===== config.mk =====
export PLATFORM = asap7
export DESIGN_NAME = kernel_fetch
export DESIGN_NICKNAME = d
export VERILOG_FILES = /design/src/rtl/kernel_pkg.sv /design/src/rtl/kernel_fetch.sv
export SDC_FILE = /design/constraint.sdc
export NUM_CORES = 1
export LEC_CHECK = 0
export BUFFER_PORTS_ARGS = -buffer_cell BUFx3_ASAP7_75t_R
export CORE_MARGIN = 1
export CORE_UTILIZATION = 35
export CORNER = BC
export CTS_CLUSTER_DIAMETER = 15
export DETAILED_ROUTE_END_ITERATION = 7
export PLACE_DENSITY_LB_ADDON = 0.25
export SYNTH_ARGS = -nofsm -noshare
export SYNTH_HDL_FRONTEND = slang
export SYNTH_SLANG_ARGS = --single-unit
export TNS_END_PERCENT = 20

===== constraint.sdc =====
# times in ps, capacitances in fF
create_clock -name clk -period 350 [get_ports clk]
set_clock_uncertainty 20 [all_clocks]
set_input_delay 52.5 -clock clk [delete_from_list [all_inputs] [get_ports clk]]
set_output_delay 52.5 -clock clk [all_outputs]
set_load 10 [all_outputs]

===== src/rtl/kernel_pkg.sv =====
// kernel_pkg: kernel-fetch sizing constants, FSM state and coefficient word type
package kernel_pkg;
    localparam int DATA_W      = 24;
    localparam int ADDR_W      = 24;
    localparam int KERNEL_SIZE = 9;
    localparam int NUM_KERNELS = 3;
    typedef logic [DATA_W-1:0] kword_t;
    typedef enum logic [1:0] {IDLE, FETCH, HOLD} kf_state_e;
endpackage


===== src/rtl/kernel_fetch.sv =====
// kernel_fetch: reads one kernel word-by-word from data memory and holds it under valid/ready
module kernel_fetch #(
    parameter int DATA_W      = kernel_pkg::DATA_W,
    parameter int ADDR_W      = kernel_pkg::ADDR_W,
    parameter int KERNEL_SIZE = kernel_pkg::KERNEL_SIZE,
    parameter int NUM_KERNELS = kernel_pkg::NUM_KERNELS
) (
    input  logic                          clk,
    input  logic                          rst_n,
    input  logic                          start,
    input  logic [1:0]                    kernel_sel,
    output logic [ADDR_W-1:0]             mem_a,
    output logic                          mem_we,
    input  logic [DATA_W-1:0]             mem_rd,
    output logic [KERNEL_SIZE*DATA_W-1:0] kernel_out,
    output logic                          valid,
    input  logic                          ready,
    output logic                          busy,
    output logic                          sel_err
);
    import kernel_pkg::*;
    localparam int IDX_W = $clog2(KERNEL_SIZE);
    kf_state_e                     state_q, state_d;
    logic [IDX_W-1:0]              idx_q, idx_d;
    logic [ADDR_W-1:0]             base_q, base_d;
    logic [KERNEL_SIZE*DATA_W-1:0] kernel_q, kernel_d;
    logic                          sel_ok, take, accept, last;
    assign sel_ok = int'(kernel_sel) < NUM_KERNELS;
    assign take   = (state_q == IDLE) || (state_q == HOLD && ready);
    assign accept = start && sel_ok && take;
    assign last   = idx_q == IDX_W'(KERNEL_SIZE - 1);
    // State register
    always_ff @(posedge clk or negedge rst_n) begin
        if (!rst_n) state_q <= IDLE;
        else        state_q <= state_d;
    end
    // Next state: an accepted start always wins, including back-to-back from HOLD
    always_comb begin
        state_d = accept                         ? FETCH :
                  (state_q == FETCH && last)     ? HOLD  :
                  (state_q == HOLD && ready)     ? IDLE  : state_q;
    end
    // Outputs: address only driven while fetching, kernel register exported as-is
    always_comb begin
        busy    = state_q == FETCH;
        valid   = state_q == HOLD;
        mem_a   = (state_q == FETCH) ? base_q + ADDR_W'(idx_q) : '0;
        sel_err = start && !sel_ok && take;
    end
    assign mem_we     = 1'b0;
    assign kernel_out = kernel_q;
    // Datapath next state: latch base on accept, capture one word per FETCH cycle
    always_comb begin
        idx_d    = idx_q;
        base_d   = base_q;
        kernel_d = kernel_q;
        if (accept) begin
            idx_d  = '0;
            base_d = ADDR_W'(kernel_sel) * ADDR_W'(KERNEL_SIZE);
        end else if (state_q == FETCH) begin
            kernel_d[DATA_W*int'(idx_q) +: DATA_W] = mem_rd;
            idx_d = last ? '0 : idx_q + IDX_W'(1);
        end
    end
    // Datapath registers; reset discards any partially fetched kernel
    always_ff @(posedge clk or negedge rst_n) begin
        if (!rst_n) begin
            idx_q    <= '0;
            base_q   <= '0;
            kernel_q <= '0;
        end else begin
            idx_q    <= idx_d;
            base_q   <= base_d;
            kernel_q <= kernel_d;
        end
    end
endmodule


======== Word level (Yosys, flattened, before mapping) ========
Cells that the tools add are included.
storage, ports and cells
  register bits ........................... 228
  input port bits ......................... 30
  output and inout port bits .............. 244
  logic and storage cells ................. 36
cells by class
  add/subtract/negate cells ............... 3
  $mul .................................... 2
  magnitude comparators ................... 1
  equality and inequality tests ........... 3
  shift operators ......................... 2
  muxes and demuxes ....................... 8
  bitwise operators ....................... 1
  reductions and logical operators ........ 12
operators with widths
  cell                       number
  $bwmux 216                 1
  $shift 24x33->216 const A  1
  $shiftx 24x33->216         1
  $neg 9->33                 1
  $mux 4                     3
  $add 6x4->7                1
  $mux 7                     1
  $logic_and 1x1->1          6
  $mul 2x4->6 const A        1
  $mul 2x4->6 const B        1
  $mux 2                     3
  $add 4x1->4 const B        1
  $eq 4x4->1 const B         1
  $reduce_bool 3->1          1
  $eq 2x1->1 const B         1
  $eq 2x2->1 const B         1
  $logic_not 2->1            1
  $lt 2x2->1 const B         1
  $reduce_and 2->1           1
  $reduce_bool 2->1          1
  $logic_not 1->1            1
  $logic_or 1x1->1           1
  $not 1->1                  1

======== Longest topological paths before layout ========
Gate-level depths: netlist (run 1).
  word-level depth ........................ 6
  mapped depth ............................ 9
  depth with buffers taken out ............ 6

======== Worst setup path after synthesis (run 1) ========
Ideal clock, no wire load.
  path kind ............................... register to output
  start ................................... register idx_q[0]
  end ..................................... output port mem_a[4]
  arrival ................................. 262.9 ps
  slack ................................... 14.6 ps
  stages on the path, launching flop included .. 10
  cell sequence ........................... DFFASRHQNx1 BUFx6f BUFx2 BUFx2 OR2x2 FAx1 NAND2x1 FAx1 XNOR2x2 AND3x1
between the ends
  cells in the longest elaborated chain, start to end .. 2
ends and longest elaborated chain
  item                    line                source
  start, declared         kernel_fetch.sv:24  logic [IDX_W-1:0] idx_q, idx_d;
  start signal, assigned  kernel_fetch.sv:72  idx_q <= idx_d;
  $add 6x4->7             kernel_fetch.sv:47  mem_a = (state_q == FETCH) ? base_q + ADDR_W'(idx_q) : '0;
  $mux 7                  kernel_fetch.sv:47
  end, declared           kernel_fetch.sv:12  output logic [ADDR_W-1:0] mem_a,
Every way passes these cells.

======== Worst setup path in the final report (run 1) ========
Same ends and word-level chain as after synthesis.

==> results.toml, run 1 <==
[global_routing]
grt_pass1_vias = 10900
grt_overflow = 0
grt_start_max_net_pins = 68
grt_pass1_wl_um = 6820
grt.total_usage_pct = 10.3

[sta]
finalSetupViolCount = 0
period_needed_ps = 342
hold_viol_final = 0
setup_tns_ps = 0
slew_headroom_pct = 54.4
finalMaxSlewViolations = 0
rsz0062_at_grt = "yes"
final.period_utilization_pct = 97.7
worst_pin_slew_ps = 146
max_freq_ghz = 2.92

[power_and_ir_drop]
power_density_nw_per_um2 = 7750
peakVddDrop_mv = 4.26
seq_power_share_pct = 34.4
finalPower_mw = 1.59
p_leak_nw = 117
pwr-share-comb_pct = 7.8
intPower_mw = 1.14
pwr-share-clk_pct = 57.7
switching_share_pct = 28.2
switchingPower_mw = 0.447

[worst_setup_path]
crit_chain = "OR2x2 > FAx1 > NAND2x1 > FAx1 > XNOR2x2 > AND3x1 > BUFx6f"
critical_path_depth = 7
slowest_stage = "DFFASRHQNx1"
critical_path.startpoint = "idx_q[0]"
path_delay_family = "simple AND/OR/NAND/NOR gates"
ff2ff_path_depth = 7
crit_buf_inv = 1
crit_path_end = "mem_a[4]"
endpoint_kind = "output pin"
critPathArrivalTime_ps = 270
max_stage_delay_ps = 44
cp.required_ps = 278
crit_top_cell = "FAx1"
r2r_slack_ps = 47
r2r-end = "kernel_out[122]"
start_kind = "flip-flop"
path_class = "reg -> out"
r2r-start = "idx_q[1]"
cp_max_fo = 2

[synthesis]
yosys.area_share.xor_xnor_pct = 0.506
synth-simple-area-share_pct = 17.2
yosys_warnings = 1
synth-seq-cells = 224
avgSynthCellArea_um2 = 0.140
ys_seq_area_share_pct = 53.6
synth_compound_gate_area_share_pct = 17.1
synthAdderAreaFrac_pct = 0.258
syn_inst = 1128
yosys-top-cells-area = "DFFASRHQNx1 (54%), AO21x1 (9.5%), INVx1 (6.4%), AND2x2 (5.7%), OA21x2 (3.3%)"
async_flop_share_pct = 100
synth.most_common_cell = "INVx1"
synth_top_area_share_pct = 53.6
synth_top_area_cell = "DFFASRHQNx1"
yosysUniqueCellTypes = 36
synth_area_um2 = 158
synth_comb_area_leader = "simple AND/OR/NAND/NOR gates"
ys.flop_type = "DFFASRHQNx1"
synthTopCellsByCount = "INVx1 (230), DFFASRHQNx1 (224), AO21x1 (172), AND2x2 (103), BUFx2 (64)"

[layout]
diodes = 0
fill_cells = 2331
fin_util_pct = 45.8
drive_gt1_share_pct = 35.0
area_growth_pct = 29.2
final_nets = 1699

[cts]
cts_max_level = 1
cts.clk_slew.worst_paths_ps = 13
numCtsBuffers = 27
clockRootBuffer = "BUFx4"
cts_buffer_depth = 3
clock_sinks = 224
cts_tree = "built"
clkLatencyLatePin_ps = 74

[routing]
vias = 12600
wl_um = 4770
m4_length_um = 580
wl_m2_um = 1790
wl_m3_um = 2230
via_per_inst = 6.82
drc_errors = 0
detail_route.wl_per_cell_um = 2.59
ant_nets = 0
drtIter0Drc = 281
dr.pass1.iters = 4

[floorplan]
die_w_um = 23.3
fp-row-count = 78
start_util_pct = 35.4
ios = 274
die_area_um2 = 541
core_area_um2 = 447
die_h_um = 23.3

[placed_design]
dp_hpwl_um = 3200
io_buffer_count = 254
gp_congestion = 0.555

[min_path]
hold_path.startpoint = "mem_rd[4]"
min_path_type = "in -> reg"

[run]
drv_cap = 0

[status]
status = "completed"
[final cells by class]
cell class | instances | area [µm²] | area share (%)
tap | 156 | 4.55 | 2.22
tie | 243 | 10.6 | 5.20
inverter | 233 | 10.3 | 5.02
clock buffer | 49 | 7.77 | 3.80
sequential | 224 | 84.9 | 41.5
multi-input combinational | 578 | 55.5 | 27.2
timing repair buffer | 360 | 30.8 | 15.1
[metal layers]
metal	vias to the layer above	track usage (%)	share of wire [%]
M5	0	2.36	3.5
M3	931	20.4	47
M2	7036	24.9	38
M1	4412	-	-
M7	-	0	0
M4	195	3.12	12
M6	0	0	0
[worst min path at each step]
stage | endpoint | slack (ps) | cells past startpoint
2_1_floorplan | base_q[3] | 16 | 0
3_3_place_gp | kernel_out[48] | 18 | 1
3_5_place_dp | kernel_out[55] | 18 | 1
4_1_cts | kernel_out[143] | 0.2 | 4
5_1_grt | kernel_out[15] | 0.4 | 4
6_report | kernel_out[148] | 5 | 4
[stage by stage]
stage | worst slack (ps) | std cells | cell area, µm² | hold slack (ps)
finish | 7.92 | 1843 | 205 | 4.91
global route | -2.58 | 1843 | 205 | 0.369
CTS | 1.06 | 1833 | 204 | 0.210
detailed placement | 61.8 | 1709 | 190 | 18.1
global placement | 63.3 | 1709 | 190 | 18.5
floorplan | 14.6 | 1369 | 169 | 15.6
[what timing repair did]
item,4_1_cts,5_1_grt
hold endpoints to repair,134,6
resized for setup,0,3
pin swaps,0,3
setup buffers,2,4
endpoints found under the setup margin,2,1
hold buffers,73,6
[sequential cells by signal, summed over array words and instances, names as in the netlist]
signal and flops:
kernel_out 216, idx_q 4, base_q 2, state_q 2
[worst register-to-register path, stage delays in order, from the launching register on]
cell	delay, ps
DFFASRHQNx1	51
BUFx3	19
BUFx6f	22
INVx2	20
BUFx6f	25
OR4x1	76
AND2x2	49
AO21x1	16
[layout by cell type (no fill, tap or decap), types with 20 or more instances in the layout]
| cell | netlist | final |
|---|---|---|
| AND4x1 | 20 | 20 |
| INVx1 | 230 | 230 |
| DFFASRHQNx1 | 224 | 224 |
| AND2x2 | 103 | 103 |
| BUFx2 | 64 | 87 |
| AND3x1 | 42 | 42 |
| NOR2x1 | 46 | 46 |
| BUFx8 | 0 | 34 |
| TIEHIx1 | 1 | 224 |
| AO21x1 | 172 | 172 |
| OA21x2 | 51 | 51 |
| NAND2x1 | 30 | 30 |
| BUFx3 | 18 | 272 |
[power by group through the flow]
stage                     sequential (mW)  clock [mW]  combinational [mW]
final                               0.546       0.915               0.124
after floorplan                     0.559           0              0.0607
after global routing                0.545       0.957               0.130
after detailed placement            0.559           0               0.104
after CTS                           0.546       0.926               0.121
after global placement              0.559           0               0.104
[kinds of logic (layout without fill, tap and decap cells)]
kind of cell    after synthesis  count (layout)
compound gates              277             277
xor+xnor                      5               5
fa+ha+maj                     2               2
buf+inv                     324             642
flops                       224             224
other cells                   2             243
simple gates                294             294
Note: power is estimated with default switching activity, not from simulation.
==> run 2, diff against run 1 <==
--- a/config.mk
+++ b/config.mk
@@ -6,6 +6,8 @@
 export NUM_CORES = 1
 export LEC_CHECK = 0
 export BUFFER_PORTS_ARGS = -buffer_cell BUFx3_ASAP7_75t_R
+export CELL_PAD_IN_SITES_DETAIL_PLACEMENT = 0
+export CELL_PAD_IN_SITES_GLOBAL_PLACEMENT = 1
 export CORE_MARGIN = 1
 export CORE_UTILIZATION = 35
 export CORNER = BC
==> results.toml, run 2 (same netlist as run 1, synthesis figures left out) <==
[sta]
hold_viol_final = 0
rsz0062_at_grt = "yes"
finalMaxSlewViolations = 0
worst_pin_slew_ps = 212
period_needed_ps = 341
setup_tns_ps = 0
final.period_utilization_pct = 97.4
finalSetupViolCount = 0
max_freq_ghz = 2.93
slew_headroom_pct = 33.9

[routing]
drtIter0Drc = 299
vias = 12500
highest_layer = "M5"
wl_m2_um = 1800
wl_um = 4800
wl_m3_um = 2260
ant_nets = 0
via_per_inst = 6.79
dr.pass1.iters = 4
detail_route.wl_per_cell_um = 2.61
m4_length_um = 578
drc_errors = 0

[worst_setup_path]
r2r-start = "idx_q[0]"
cp_max_fo = 2
crit_chain = "OR2x2 > FAx1 > NAND2x1 > FAx1 > XNOR2x2 > AND3x1 > BUFx6f"
path_delay_family = "simple AND/OR/NAND/NOR gates"
max_stage_delay_ps = 42
cp.required_ps = 278
path_class = "reg -> out"
r2r_slack_ps = 35
r2r-end = "kernel_out[37]"
crit_buf_inv = 1
ff2ff_path_depth = 8
crit_top_cell = "FAx1"
slowest_stage = "DFFASRHQNx1"
start_kind = "flip-flop"
critPathArrivalTime_ps = 268
endpoint_kind = "output pin"

[layout]
largest_reg_flops = 216
final_cell_mix = "BUFx3 (272), INVx1 (230), DFFASRHQNx1 (224), TIEHIx1 (224), AO21x1 (172)"
diodes = 0
area_growth_pct = 28.7
fin_area_um2 = 204
mostFrequentLayoutCell = "BUFx3"
final_nets = 1704
drive_gt1_share_pct = 34.9
register_area_um2 = 84.9
multiInputGateArea_um2 = 55.5
fill_cells = 2400

[min_path]
hold_path_end = "kernel_out[17]"
hold_path.startpoint = "mem_rd[17]"
holdPathStages = 4
min_path_type = "in -> reg"

[status]
status = "completed"

[cts]
cts.clk_slew.worst_paths_ps = 14
clkLatencyLatePin_ps = 75
cts_max_level = 1
cts_buffer_depth = 3
clock_sinks = 224
cts_tree = "built"
numCtsBuffers = 27
clockRootBuffer = "BUFx4"

[global_routing]
grt.total_usage_pct = 10.4
grt_overflow = 0
grt_pass1_vias = 11000
grt_pass1_wl_um = 6870
grt_start_max_net_pins = 69

[floorplan]
ios = 274
core_area_um2 = 447
die_h_um = 23.3
die_area_um2 = 541
start_util_pct = 35.4
die_w_um = 23.3
fp-row-count = 78

[power_and_ir_drop]
peakVddDrop_mv = 2.84
power_density_nw_per_um2 = 7320
p_leak_nw = 116

[run]
drv_cap = 0

[placed_design]
dp_hpwl_um = 3250
io_buffer_count = 254
gp_congestion = 0.550
placed_area_um2 = 191
==> run 2: cell types whose count changed in the layout (fill, tap and decap cells not counted) <==
cell | before | now
INVx3 | 2 | 3
BUFx24 | 0 | 1
BUFx2 | 87 | 88
BUFx12 | 4 | 3
BUFx8 | 34 | 30
BUFx6f | 8 | 6
==> run 2: layout make-up <==
cell class              instances  area share [%]
clock buffers                  39            3.18
flip-flops and latches        224            41.7
clock inverters                 1          0.0358
inverters                     233            5.03
repair buffers                365            15.4
multi-input cells             578            27.2
well taps                     156            2.23
tie cells                     243            5.21
==> run 2: worst max path at each step <==
stage / startpoint / to / slack, ps / cells past startpoint
after floorplan: idx_q[0] / mem_a[4] / 15 / 9
after global placement: idx_q[1] / kernel_out[129] / 66 / 6
after detailed placement: idx_q[1] / kernel_out[129] / 62 / 6
after CTS: idx_q[0] / mem_a[4] / 3 / 7
after global routing: idx_q[0] / mem_a[4] / -4 / 7
final: idx_q[0] / mem_a[4] / 9 / 7
==> run 2: metal layers <==
metal,up-vias,track usage [%]
M5,0,1.95
M1,4413,-
M2,6926,24.6
M7,-,0
M4,180,3.58
M6,0,0
M3,965,21.0
==> run 2: per-stage QoR <==
stage	hold WS [ps]	setup WS (ps)	power, mW	instances	utilization [%]
floorplan	15.6	14.6	0.620	1369	-
global placement	17.8	66.3	0.665	1711	42.7
detailed placement	18.5	61.8	0.665	1711	42.7
CTS	0.0734	3.37	1.50	1830	45.4
global route	1.14	-3.97	1.54	1839	45.6
finish	5.47	9.13	1.49	1839	45.6
==> run 2: worst reg2reg max path, stage by stage (launching register included) <==
cell,delay (ps)
DFFASRHQNx1,42
BUFx3,17
BUFx6f,21
INVx1,34
BUFx3,42
AND5x1,40
BUFx6f,20
NOR2x1,52
AO21x1,18
==> run 2: what timing repair did <==
item | in CTS | in global routing
setup buffers | 2 | 1
endpoints found under the setup margin | 2 | 1
hold buffers | 77 | 8
pin swaps | 0 | 5
endpoints found under the hold margin | 154 | 9
gates resized for setup | 0 | 3
==> run 2: power breakdown <==
part	internal, mW	total (mW)	switching [mW]
Combinational	0.0335	0.127	0.0933
Sequential	0.546	0.546	0.000411
Clock	0.476	0.820	0.344
Total	1.06	1.49	0.438
==> run 3, diff against run 2 <==
--- a/config.mk
+++ b/config.mk
@@ -11,6 +11,7 @@
 export CORE_MARGIN = 1
 export CORE_UTILIZATION = 35
 export CORNER = BC
+export CTS_BUF_LIST = BUFx2_ASAP7_75t_R BUFx4_ASAP7_75t_R BUFx8_ASAP7_75t_R
 export CTS_CLUSTER_DIAMETER = 15
 export DETAILED_ROUTE_END_ITERATION = 7
 export PLACE_DENSITY_LB_ADDON = 0.25
==> constraint.sdc (replaced) <==
# times in ps, capacitances in fF
create_clock -name clk -period 430 [get_ports clk]
set_clock_uncertainty 20 [all_clocks]
set_input_delay 64.5 -clock clk [delete_from_list [all_inputs] [get_ports clk]]
set_output_delay 64.5 -clock clk [all_outputs]
set_load 10 [all_outputs]
==> results.toml, run 3 (same netlist as run 1, synthesis figures left out) <==
[cts]
cts.clk_slew.worst_paths_ps = 12
cts_max_level = 1
cts_tree = "built"
clockRootBuffer = "BUFx4"
clkLatencyLatePin_ps = 75
numCtsBuffers = 27
cts_buffer_depth = 3
clock_sinks = 224

[routing]
drc_errors = 0
wl_m3_um = 2170
detail_route.wl_per_cell_um = 2.58
ant_nets = 0
via_per_inst = 6.78
vias = 12200
dr.pass1.iters = 4
wl_m2_um = 1820
drtIter0Drc = 382
wl_um = 4640
m4_length_um = 487

[min_path]
min_path_type = "in -> async"

[floorplan]
die_w_um = 23.3
fp-row-count = 78
ios = 274
start_util_pct = 35.4
die_h_um = 23.3
core_area_um2 = 447
die_area_um2 = 541

[layout]
drive_gt1_share_pct = 33.3
diodes = 0
area_growth_pct = 26.2
final_cell_mix = "BUFx3 (262), INVx1 (230), DFFASRHQNx1 (224), TIEHIx1 (224), AO21x1 (172)"
largest_reg_flops = 216
final_nets = 1659
fin_area_um2 = 200
mostFrequentLayoutCell = "BUFx3"

[sta]
worst_pin_slew_ps = 278
slew_headroom_pct = 13.1
finalSetupViolCount = 0
finalMaxSlewViolations = 0
period_needed_ps = 378
final.period_utilization_pct = 88.0
setup_tns_ps = 0
rsz0062_at_grt = "no"
max_freq_ghz = 2.64
hold_viol_final = 0

[worst_setup_path]
slowest_stage = "DFFASRHQNx1"
r2r-end = "kernel_out[8]"
start_kind = "flip-flop"
r2r_slack_ps = 102
max_stage_delay_ps = 58
critPathArrivalTime_ps = 294
cp.required_ps = 346
endpoint_kind = "output pin"
r2r-start = "idx_q[1]"
crit_top_cell = "FAx1"
cp_max_fo = 4
ff2ff_path_depth = 6
crit_chain = "OR2x2 > FAx1 > NAND2x1 > FAx1 > XNOR2x2 > AND3x1 > BUFx3"
path_class = "reg -> out"

[power_and_ir_drop]
power_density_nw_per_um2 = 5890
peakVddDrop_mv = 2.61
p_leak_nw = 112

[status]
status = "completed"

[global_routing]
grt.total_usage_pct = 10.0
grt_start_max_net_pins = 88
grt_pass1_wl_um = 6630
grt_overflow = 0
grt_pass1_vias = 10700

[placed_design]
placed_area_um2 = 190
io_buffer_count = 254
gp_congestion = 0.561
dp_hpwl_um = 3230

[run]
drv_cap = 0
[run 3: cell types whose count changed in the layout (fill, tap and decap cells not counted), sizes merged]
cell | before | now
BUF | 404 | 361
INV | 234 | 236
[run 3: layout make-up]
class	count	area, µm²
Clock inverter	3	0.204
Sequential cell	224	84.9
Multi-Input combinational cell	578	55.5
Timing Repair Buffer	320	27.6
Tie cell	243	10.6
Inverter	233	10.2
Fill cell	2385	247
Clock buffer	41	6.14
Tap cell	156	4.55
[run 3: how the worst max path moves through the flow]
stage,start,to,slack [ps],cells past startpoint
6_report,base_q[3],mem_a[4],52,7
5_1_grt,base_q[3],mem_a[4],39,7
4_1_cts,base_q[3],mem_a[4],47,7
3_5_place_dp,idx_q[1],kernel_out[73],123,5
3_3_place_gp,idx_q[1],kernel_out[77],125,5
2_1_floorplan,idx_q[0],mem_a[4],83,9
[run 3: critical path, delay by kind of cell, from the launching register on]
family                     cells  cell delay, ps
xor gates and xnor gates       1              27
adders and majority gates      2              46
buffers and inverters          1              23
DFF                            1              58
and+or+nand+nor                3              62
[run 3: repair_timing]
| item | CTS | global route |
|---|---|---|
| setup buffers | 0 | 0 |
| endpoints found under the setup margin | 0 | 0 |
| hold endpoints to repair | 54 | 6 |
| resized for setup | 0 | 0 |
| hold buffers | 47 | 5 |
[run 3: power breakdown]
group / switching (mW) / internal (mW) / leakage, nW
clock: 0.278 / 0.358 / 5.27
combinational: 0.0736 / 0.0225 / 83.7
sequential: 0.000364 / 0.444 / 22.8
total: 0.352 / 0.825 / 112
[run 3: per-layer routing]
layer | vias up | GRT usage, % | share of wire [%]
M6 | 0 | 0 | 0
M7 | - | 0 | 0
M1 | 4327 | - | -
M2 | 6812 | 24.4 | 39
M4 | 184 | 3.11 | 11
M5 | 0 | 2.08 | 3.6
M3 | 872 | 19.8 | 47
[run 3: metrics by stage]
stage               hold slack [ps]  total power [mW]  worst slack, ps  std cells  util (%)
finish                         3.17              1.18             51.8       1798      44.7
global route                -0.0467              1.22             38.7       1798      44.7
CTS                           0.182              1.19             47.2       1793      44.6
detailed placement             18.0             0.541              123       1702      42.4
global placement               18.5             0.541              125       1702      42.4
floorplan                      16.9             0.504             82.6       1369         -
